**src/rtl/proc_pkg.sv**
```systemverilog
// Shared processor constants: bus width, halt word, feeder states
// and the opcode field layout used by the controller.
package proc_pkg;
    localparam int WIDTH = 10;
    localparam logic [WIDTH-1:0] HALT_WORD = 10'h3FF;

    typedef enum logic [1:0] {
        FS_IDLE = 2'd0,
        FS_RUN  = 2'd1,
        FS_HALT = 2'd2
    } feeder_state_t;

    localparam int OPC_HI = 9;
    localparam int OPC_LO = 6;
    localparam logic [3:0] OP_LOAD = 4'h0;
    localparam logic [3:0] OP_MOVI = 4'h1;
    localparam logic [3:0] OP_ADD  = 4'h2;
    localparam logic [3:0] OP_SUB  = 4'h3;

    function automatic logic [3:0] opcode_of(input logic [WIDTH-1:0] w);
        return w[OPC_HI:OPC_LO];
    endfunction
endpackage

```
**src/rtl/program_feeder_store.sv**
```systemverilog
// Program word array: synchronous write, asynchronous read.
// Addresses at or beyond DEPTH are dropped rather than wrapped.
module program_store #(
    parameter int WIDTH = 10,
    parameter int DEPTH = 16,
    parameter int AW    = 4
) (
    input  logic             i_clk,
    input  logic             i_we,
    input  logic [AW-1:0]    i_waddr,
    input  logic [WIDTH-1:0] i_wdata,
    input  logic [AW-1:0]    i_raddr,
    output logic [WIDTH-1:0] o_rdata
);
    logic [WIDTH-1:0] r_mem [DEPTH];

    always_ff @(posedge i_clk) begin
        if (i_we && (int'(i_waddr) < DEPTH)) begin
            r_mem[i_waddr] <= i_wdata;
        end
    end

    assign o_rdata = (int'(i_raddr) < DEPTH) ? r_mem[i_raddr] : '0;
endmodule

```
**src/rtl/program_feeder.sv**
```systemverilog
// Feeds preloaded program words onto the shared data bus on Ext
// requests and counts completed instructions.
module program_feeder #(
    parameter int WIDTH = proc_pkg::WIDTH,
    parameter int DEPTH = 16,
    parameter int AW    = 4,
    parameter logic [WIDTH-1:0] HALT_WORD = WIDTH'(proc_pkg::HALT_WORD)
) (
    input  logic             CLKb,
    input  logic             RESETn,
    input  logic             LOAD_EN,
    input  logic [AW-1:0]    LOAD_ADDR,
    input  logic [WIDTH-1:0] LOAD_DATA,
    input  logic             RUN,
    input  logic             EXT,
    input  logic             DONE,
    output logic [WIDTH-1:0] BUS_OUT,
    output logic             BUS_DRIVE,
    output logic [AW-1:0]    PC,
    output logic [7:0]       INSTR_CNT,
    output logic             BUSY,
    output logic             HALTED
);
    import proc_pkg::*;

    feeder_state_t    r_state;
    feeder_state_t    w_state_nxt;
    logic [AW-1:0]    r_pc;
    logic [AW-1:0]    w_pc_nxt;
    logic [7:0]       r_cnt;
    logic [7:0]       w_cnt_nxt;
    logic [7:0]       w_cnt_inc;
    logic             r_run_q;
    logic [WIDTH-1:0] w_word;
    logic             w_is_halt;
    logic             w_fetch;
    logic             w_we;
    logic             w_rise;
    logic             w_last;

    assign w_we = (r_state == FS_IDLE) && LOAD_EN;

    program_store #(
        .WIDTH (WIDTH),
        .DEPTH (DEPTH),
        .AW    (AW)
    ) u_store (
        .i_clk   (CLKb),
        .i_we    (w_we),
        .i_waddr (LOAD_ADDR),
        .i_wdata (LOAD_DATA),
        .i_raddr (r_pc),
        .o_rdata (w_word)
    );

    assign w_is_halt = (w_word == HALT_WORD);
    assign w_fetch   = (r_state == FS_RUN) && EXT && !w_is_halt;
    assign w_rise    = RUN && !r_run_q;
    assign w_last    = (r_pc == AW'(DEPTH - 1));
    assign w_cnt_inc = (r_cnt == 8'hFF) ? r_cnt : r_cnt + 8'd1;

    // Drive is purely combinational so the word lands at the same edge.
    assign BUS_DRIVE = w_fetch;
    assign BUS_OUT   = w_fetch ? w_word : '0;
    assign BUSY      = (r_state == FS_RUN);
    assign HALTED    = (r_state == FS_HALT);
    assign PC        = r_pc;
    assign INSTR_CNT = r_cnt;

    always_comb begin
        w_state_nxt = r_state;
        w_pc_nxt    = r_pc;
        w_cnt_nxt   = r_cnt;
        unique case (r_state)
            FS_IDLE: begin
                if (w_rise) begin
                    w_state_nxt = FS_RUN;
                    w_pc_nxt    = '0;
                    w_cnt_nxt   = '0;
                end
            end
            FS_RUN: begin
                if (!RUN) begin
                    w_state_nxt = FS_IDLE;
                end else begin
                    if (EXT) begin
                        if (w_is_halt || w_last) begin
                            w_state_nxt = FS_HALT;
                        end else begin
                            w_pc_nxt = r_pc + 1'b1;
                        end
                    end
                    if (DONE) begin
                        w_cnt_nxt = w_cnt_inc;
                    end
                end
            end
            FS_HALT: begin
                if (!RUN) begin
                    w_state_nxt = FS_IDLE;
                end else if (DONE) begin
                    w_cnt_nxt = w_cnt_inc;
                end
            end
            default: w_state_nxt = FS_IDLE;
        endcase
    end

    always_ff @(posedge CLKb or negedge RESETn) begin
        if (!RESETn) begin
            r_state <= FS_IDLE;
            r_pc    <= '0;
            r_cnt   <= '0;
            r_run_q <= 1'b0;
        end else begin
            r_state <= w_state_nxt;
            r_pc    <= w_pc_nxt;
            r_cnt   <= w_cnt_nxt;
            r_run_q <= RUN;
        end
    end
endmodule
```
**config.mk**
```make
export PLATFORM = ihp-sg13g2
export DESIGN_NAME = program_feeder
export DESIGN_NICKNAME = d
export VERILOG_FILES = /design/src/rtl/proc_pkg.sv /design/src/rtl/program_feeder_store.sv /design/src/rtl/program_feeder.sv
export SDC_FILE = /design/constraint.sdc
export NUM_CORES = 1
export LEC_CHECK = 0
export ABC_AREA = 1
export BUFFER_PORTS_ARGS = -buffer_cell sg13g2_buf_2
export CAP_MARGIN = 15
export CORE_UTILIZATION = 36
export CTS_BUF_LIST = sg13g2_buf_8
export DETAILED_ROUTE_END_ITERATION = 10
export PLACE_DENSITY = 0.63
export SYNTH_ARGS = -nofsm -noshare
export SYNTH_HDL_FRONTEND = slang
export SYNTH_SLANG_ARGS = --single-unit
```
**constraint.sdc**
```tcl
create_clock -name CLKb -period 1.4 [get_ports CLKb]
set_clock_uncertainty 0.1 [all_clocks]
set_input_delay 0.21 -clock CLKb [delete_from_list [all_inputs] [get_ports CLKb]]
set_output_delay 0.21 -clock CLKb [all_outputs]
set_load 0.02 [all_outputs]
```
# After elaboration in Yosys (flattened, before gate mapping)
# Memories as Yosys holds them, arrays and structs flattened.
# Cells that the tools add are included.
# word_totals
mem_bits_rw	160
word_cells	55
out_inout_bits	25
reg_bits	15
mem_count	1
latch_bits	0
mem_bits_ro	0
# classes
magnitude_cmp	0
addsub	2
n_shift	0
bitwise	0
mul	0
eq_ne	15
mux	19
div	0
n_reduce_logical	14
# memory_table
name	words	width	rd	rd_ports_with_merged_regs	wr	line	text
u_store.r_mem	16	10	1	0	1	program_feeder_store.sv:15	logic [WIDTH-1:0] r_mem [DEPTH];
# ops
cell	count
8-bit two-way mux	4
4-bit two-way mux	4
8-bit one-hot mux with 2 select lines	1
2-bit inequality test, second input constant	6
10-bit == test, second input constant	1
10-bit two-way mux	1
2-bit two-way mux	5
5-bit AND reduction	2
8-bit by 1-bit adder with 8-bit output, second input constant	1
8-bit == test, second input constant	1
4-bit one-hot mux with 2 select lines	1
2-bit one-hot mux with 3 select lines	1
4-bit by 1-bit adder with 4-bit output, second input constant	1
4-bit == test, second input constant	1
1-bit logical AND	4
2-bit by 1-bit inequality test with 1-bit output, second input constant	2
4-bit AND reduction	1
2-bit nonzero test	2
3-bit by 2-bit inequality test with 1-bit output, second input constant	1
3-bit inequality test, second input constant	1
2-bit by 1-bit == test with 1-bit output, second input constant	1
2-bit == test, second input constant	1
1-bit logical NOT	2
2-bit logical NOT	1
other kinds (3)	4

# Depth between registers and ports, before layout
# Gate-level depths: netlist of run 1.
# An unclocked memory read counts as a cell.
# logic_depth
ltp_word	7
ltp_mapped	18

# Modules after synthesis
# Synthesis of run 1 repeated with hierarchy kept, for this count alone.
# unflattened
hier_cells	1103
hier_area_um2	16367.7
# by_module_without_submodules
module	cells_per_inst	instances	area_per_inst_um2
program_store	964	1	14645.8
program_feeder	139	1	1721.8

# Worst setup path before layout of run 1
# Ideal clock, no wire load.
# synth_timing
path_type	reg2out
startpoint	register r_pc[2], in the netlist PC[2]
endpoint	output port BUS_OUT[0]
required_time_ps	1090
stages_incl_launch_ff	14
t_arrival_ps	1328
path_slack_ps	-238
n_path_buf	5
cell_sequence	dfrbpq_1 > buf_8 > inv_8 > buf_16 > buf_8 > buf_8 > o21ai_1 > nand3_1 > nor2_1 > nor2_2 > nand4_1 > nor4_2 > buf_2 > nor3_1
# synth_between
elab_chain_cells	5
# synth_rtl
item	line	text
from (decl)	program_feeder.sv:28	logic [AW-1:0] r_pc;
from (signal assigned)	program_feeder.sv:117	r_pc <= w_pc_nxt;
memory read 16 x 10 bit (*)	n/a	
10-bit == test	program_feeder.sv:56	assign w_is_halt = (w_word == HALT_WORD);
1-bit logical NOT	program_feeder.sv:57	assign w_fetch = (r_state == FS_RUN) && EXT && !w_is_halt;
1-bit logical AND	program_feeder.sv:57	
10-bit two-way mux (*)	program_feeder.sv:64	assign BUS_OUT = w_fetch ? w_word : '0;
to (decl)	program_feeder.sv:17	output logic [WIDTH-1:0] BUS_OUT,
# Every way passes the cells marked *; elsewhere a longest branch is shown, timed or not.

# Final worst setup path of run 1
# layout_timing
startpoint	register r_pc[0], in the netlist PC[0]
endpoint	output port BUS_OUT[6]
# Same word-level chain as after synthesis.

==> results.md, run 1 <==
* Final Max Tran Viols at 0
* Root Driver: buf_8
* Compound-cell area share of the yosys netlist at 0.118
* Drt wl/cell at 23.6 um
* Cells after Synth at 1072
* Vias per cell at 5.27
* Antenna violations before repair at 0
* Number of I/O pins at 45
* Final hold violations at 0
* Routed via count at 8394
* FF+latch count, synth at 175
* Grt total ovfl at 0
* Buf/Inv on CP at 4
* Die area at 60800 sq um
* First-pass GRT wire length at 57300 um
* Worst-Margin Slew at 0.350 ns
* RSZ-0062 raised after global routing: true
* Flop2flop setup slack at -0.57 ns
* # nets final at 1601
* Number of max-cap violations at 0
* Simple-gate area share of the yosys netlist at 0.268
* Cell count of the worst reg-to-reg path at 18
* Area of the core at 43900 sq um
* GP Congestion at 0.501
* Worst hold path depth at 3
* Hold Path Sink: u_store.r_mem[9][8]
* Yosys top cell by area: dfrbpq_1
* Total of fill cells in the finished design at 2682
* Critical path fanouts, max at 6
* H-tree levels at 5
* Mapped Area at 16100 sq um
* Area Growth Syn to Fin at 33.6%
* Gr usage total at 0.0819
* Register area share after synthesis at 0.532
* Post-Route WL at 37600 um
* Pins over their fanout limit at 1
* NetSw at 3.31 mW
* Largest family of logic cells by synthesized area: simple AND/OR/NAND/NOR gates
* Die span in y at 247 um
* Clk Latency, worst-skew pair at 0.31 ns
* Most Frequent Cell on Critical Path: nor2_2
* Initial Util at 0.367
* TAP cells at 0
* Max Buffers Root-to-Sink at 3
* Detail Route Antenna Nets at 0
* Status: complete, but fails checks
* Share of cells above drive strength 1 at 0.172
* DRC Markers at 0
* Clk pwr share at 0.269
* Net Sw Frac at 0.216
* Buffers on Ports at 44
* Most frequent cells in the layout: 322 x nand2_1, 217 x buf_1, 179 x o21ai_1
* Max Fclk at 442 MHz
* Reg clk slew, reported paths at 0.03 ns
* XOR/XNOR Fraction of Synth Area at 0
* Maximum VDD drop at 0.0214 V
* Crit path arrival time at 1.95 ns
* Ys Warns at 1
* Setup slack at placement at -0.608 ns
* Capturing point of the worst reg2reg path: PC[0]
* N_diodes at 0
* CTS tree: done
* Vias in the first global route at 8539
* Cell internal pwr at 12.0 mW
* CP cell instances: nor2_2 -> buf_8 -> o21ai_1 -> o21ai_1 -> nor2_2 -> nor2_2 -> nand4_1 -> nor4_2 -> buf_2 -> buf_8 -> nor3_2 -> buf_2
* FF-to-FF Start: PC[2]
* Period minus WS final at 2.26 ns
* Leak at 1500 nW
* CTS Sinks at 175
* CP Class: flop to output pin
* Die Wd at 247 um
* Detailed Routing Iterations Pass 1 at 4
* # rows at 55
* Delay-heaviest family, CP: simple AND/OR/NAND/NOR gates
* Final period util at 1.62
* Hold Startpoint: LOAD_DATA[8]
* Post-synth cell types at 31
* Hold Slack at 0.0230 ns
* Max-slew headroom at 0.860
* Multiplexer area fraction after synthesis at 0
* Mean Syn Cell Area at 15.0 sq um
* CP max stage delay at 0.26 ns
* PnR worst setup slack at -0.865 ns
* Commonest non-fill, non-tap cell in the layout: nand2_1
* Required @ worst endpoint at 1.09 ns
* Critical path's slowest cell: dfrbpq_2
* Crit path launch type: flop
* Post-DP HPWL at 28900 um
* Leading post-synthesis cells by cell area: dfrbpq_1 53%, nand2_1 16%, o21ai_1 10%
* Failing checks: max-fanout violations, negative setup slack
* CTS Buf Count at 49
* P per Cell Area at 712 nW/um^2
* Setup violations, final at 17
* Synth top area share at 0.532
* Ys flop type: dfrbpq_1
* Combinational fraction of design power at 0.169
* Flop pwr share at 0.562
* Largest net degree at the start of global routing at 17
* Detailed Route Iter0 Violations at 420
* CP endpoint kind: output pin
* Min-delay worst type: input port to flop
[state kept, by name, summed over array words and instances, names as in the netlist]
signal         count
PC                 4
r_run_q            1
u_store.r_mem    160
r_state            2
INSTR_CNT          8
[power by group through the flow]
stage          clock network [mW]  registers (mW)  logic (mW)
2_1_floorplan                   0            8.54        1.37
3_3_place_gp                    0            8.64        2.34
3_5_place_dp                    0            8.67        2.39
4_1_cts                      4.17            8.62        2.51
5_1_grt                      4.38            8.69        2.88
6_report                     4.13            8.61        2.59
[Yosys cell counts, types with 2 or more instances]
| cell | instances |
|---|---|
| nor3_1 | 15 |
| nand2_1 | 346 |
| nand4_1 | 2 |
| buf_2 | 8 |
| o21ai_1 | 179 |
| nor4_1 | 4 |
| dfrbpq_1 | 175 |
| buf_16 | 2 |
| buf_4 | 9 |
| nand2b_1 | 30 |
| buf_8 | 12 |
| a21oi_1 | 26 |
| a22oi_1 | 3 |
| inv_1 | 62 |
| nor2b_1 | 15 |
| nor2_1 | 45 |
| nand3_1 | 69 |
| buf_1 | 43 |
| nand2_2 | 4 |
| nor2_2 | 12 |
[worst max-delay path by stage]
stage	start	to	depth (start not counted)
6_report	PC[0]	BUS_OUT[6]	12
5_1_grt	PC[2]	BUS_OUT[6]	15
4_1_cts	PC[2]	BUS_OUT[1]	14
3_5_place_dp	PC[2]	BUS_OUT[1]	13
3_3_place_gp	PC[2]	BUS_OUT[1]	13
2_1_floorplan	PC[0]	BUS_OUT[1]	12
[cell families (layout without fill, tap and decap cells)]
family,count (synthesis),count (layout)
AND/OR/NAND/NOR,547,547
AO/OA/AOI/OAI,209,209
flip-flops,175,175
buffers and inverters,140,503
other,1,160
[repair_timing]
action                                  CTS  global route
hold buffers                              4             0
setup buffers                            24            12
endpoints found under the setup margin   84            98
pin swaps                                19            20
hold endpoints to repair                  4             0
gates resized for setup                  39            42
[metrics by stage]
step	utilization	setup TNS, ns	power (mW)	instance area [sq um]	std cells
global route	0.490	-14.34	15.9	21500	1594
global placement	0.448	-8.65	11.0	19700	1504
CTS	0.486	-12.99	15.3	21300	1592
finish	0.490	-12.44	15.3	21500	1594
detailed placement	0.448	-10.67	11.1	19700	1504
floorplan	-	-1.94	9.91	17400	1231
[layer usage]
metal / part of all wire / GRT usage / wire [um] / up-vias
Metal1: - / - / - / 4469
Metal2: 0.52 / 0.196 / 19400 / 3796
Metal5: 0 / 0 / 0 / -
Metal3: 0.45 / 0.135 / 17000 / 129
Metal4: 0.031 / 0.00229 / 1180 / 0
[final cells by class]
| class | count | area (sq um) | area share |
|---|---|---|---|
| Sequential cell | 175 | 8580 | 0.399 |
| Multi-Input combinational cell | 756 | 6440 | 0.299 |
| Timing Repair Buffer | 373 | 3690 | 0.171 |
| Tie cell | 160 | 1160 | 0.0540 |
| Clock buffer | 49 | 1160 | 0.0537 |
| Inverter | 66 | 417 | 0.0194 |
| Clock inverter | 15 | 81.6 | 0.00380 |
[worst register-to-register path: stages (launching register included)]
cell      delay (ns)
dfrbpq_2        0.28
buf_16          0.13
buf_16          0.08
buf_2           0.08
buf_2           0.09
nand2_1         0.05
nand3_1         0.05
nand2_1         0.07
o21ai_1         0.15
buf_1           0.10
buf_2           0.07
nand2_1         0.06
nor2_2          0.06
nand3_1         0.13
nand3_1         0.07
buf_4           0.11
nand2_2         0.08
nand2_2         0.05
nand2_2         0.05
(Power assumes the default switching activity.)
==> run 2, diff against run 1 <==
--- a/config.mk
+++ b/config.mk
@@ -11,7 +11,6 @@
 export CORE_UTILIZATION = 36
 export CTS_BUF_LIST = sg13g2_buf_8
 export DETAILED_ROUTE_END_ITERATION = 10
-export PLACE_DENSITY = 0.63
 export SYNTH_ARGS = -nofsm -noshare
 export SYNTH_HDL_FRONTEND = slang
 export SYNTH_SLANG_ARGS = --single-unit
==> run 2 against run 1 <==
  * The run still ends with max-fanout violations, negative setup slack unresolved
  * Largest power group unchanged
  * Sequential share of layout area shrank 0.40 points
  * Total power grew 0.26%
  * Core utilization grew 0.52 points
  * Via count grew 1.3%
  * Register-to-register slack gained 0.10 ns
  * Setup slack gained 0.092 ns
  * Cell area grew 1.1%
  * Routed wire length is essentially flat
  * Final cell count shrank 0.38%
==> results.md, run 2 (synthesis results as in run 1) <==
* Routed via count at 8501
* Setup crit start: PC[1]
* TAP cells at 0
* Gr usage total at 0.0818
* CTS tree: done
* Critical path fanouts, max at 8
* Root Driver: buf_8
* Number of max-cap violations at 0
* RSZ-0062 raised after global routing: true
* Max-slew headroom at 0.873
* GP Congestion at 0.460
* Crit path arrival time at 1.86 ns
* CP Class: flop to output pin
* Crit path launch type: flop
* Initial Util at 0.367
* Grt total ovfl at 0
* Commonest non-fill, non-tap cell in the layout: nand2_1
* Maximum VDD drop at 0.0243 V
* N_diodes at 0
* CTS Sinks at 175
* CP endpoint kind: output pin
* Period minus WS final at 2.17 ns
* Setup violations, final at 17
* Metal4 wire length at 1190 um
* Required @ worst endpoint at 1.09 ns
* Cell count of the worst reg-to-reg path at 18
* First-pass GRT wire length at 57500 um
* FF-to-FF Start: PC[2]
* Post-Route WL at 37500 um
* Post-DP HPWL at 29300 um
* Die Wd at 247 um
* Metal2 Routed Length at 19400 um
* Failing checks: max-fanout violations, negative setup slack
* Final period util at 1.55
* Detailed Routing Iterations Pass 1 at 5
* Buffers on Ports at 44
* Capturing point of the worst reg2reg path: r_state[1]
* Antenna violations before repair at 0
* Flop2flop setup slack at -0.47 ns
* Leak at 1500 nW
* Drt wl/cell at 23.6 um
* Die span in y at 247 um
* Max Buffers Root-to-Sink at 3
* CP Capture Point: BUS_OUT[5]
* Area Growth Syn to Fin at 35.0%
* Final hold violations at 0
* Largest net degree at the start of global routing at 17
* Max reg flops at 160
* Clk Latency, worst-skew pair at 0.30 ns
* # rows at 55
* Reg clk slew, reported paths at 0.03 ns
* Share of cells above drive strength 1 at 0.189
* Worst-Margin Slew at 0.319 ns
* Most frequent cells in the layout: 312 x nand2_1, 222 x buf_1, 179 x o21ai_1
* Number of I/O pins at 45
* Largest reg by FF count: u_store.r_mem
* Min-delay worst type: input port to flop
* Die area at 60800 sq um
* Max Fclk at 460 MHz
* Status: complete, but fails checks
* Detailed Route Iter0 Violations at 421
* Detail Route Antenna Nets at 0
* CTS Buf Count at 49
* Metal3 WL at 17000 um
* P per Cell Area at 707 nW/um^2
* Vias per cell at 5.35
* PnR worst setup slack at -0.773 ns
* # nets final at 1595
* Design Power at 15.4 mW
* Final Max Tran Viols at 0
* DRC Markers at 0
* Pins over their fanout limit at 1
* H-tree levels at 5
* Area of the core at 43900 sq um
* Vias in the first global route at 8554
* Post-Layout Cell Count at 1588
* Final TNS setup at -11.01 ns
* Post-Place Cells at 1495
## run 2: worst min-delay path by stage
stage | startpoint | to | slack [ns] | depth (start not counted)
2_1_floorplan | RUN | r_run_q | 0.14 | 0
6_report | EXT | r_state[0] | 0.04 | 4
3_3_place_gp | u_store.r_mem[8][2] | u_store.r_mem[8][2] | 0.18 | 2
4_1_cts | LOAD_DATA[1] | u_store.r_mem[0][1] | 0.004 | 3
3_5_place_dp | u_store.r_mem[11][5] | u_store.r_mem[11][5] | 0.18 | 2
5_1_grt | EXT | r_state[0] | 0.04 | 4
## run 2: through the flow
step / util / area [sq um] / setup WS (ns) / hold slack [ns]
after floorplan: - / 17400 / -0.157 / 0.142
after global placement: 0.447 / 19600 / -0.571 / 0.178
after detailed placement: 0.447 / 19600 / -0.593 / 0.181
after CTS: 0.484 / 21200 / -0.774 / 0.00397
after global routing: 0.495 / 21700 / -0.894 / 0.0393
final: 0.495 / 21700 / -0.773 / 0.0351
## run 2: area by class of cell
cell class              count  area, sq um
fillers                  2646        22200
flip-flops and latches    175         8580
multi-input cells         756         6590
repair buffers            367         3740
tie cells                 160         1160
clock buffers              49         1160
inverters                  66          428
clock inverters            15         81.6
## run 2: what timing repair did
action                                  4_1_cts  5_1_grt
endpoints found under the hold margin         3        1
hold buffers                                  3        1
endpoints found under the setup margin       84      153
setup buffers                                10       17
cloned                                        0        0
pin swaps                                    20       29
resized for setup                            48       76
## run 2: power by group
| group | switching (mW) | internal, mW |
|---|---|---|
| clock | 1.53 | 2.60 |
| sequential | 0.391 | 8.23 |
| combinational | 1.42 | 1.19 |
## run 2: worst max-delay path: stages, from the launching register on
cell      delay, ns
dfrbpq_2       0.23
buf_2          0.10
nand2_2        0.12
buf_2          0.12
buf_1          0.07
a21oi_2        0.07
a21oi_2        0.07
nor2b_2        0.10
nor2_2         0.07
nand2_2        0.06
nor4_2         0.17
buf_2          0.13
buf_8          0.09
nor3_2         0.03
buf_2          0.11
## run 2: layer usage
layer,part of all wire,track usage
Metal2,0.52,0.199
Metal3,0.45,0.134
Metal4,0.032,0.000429
Metal5,0,0
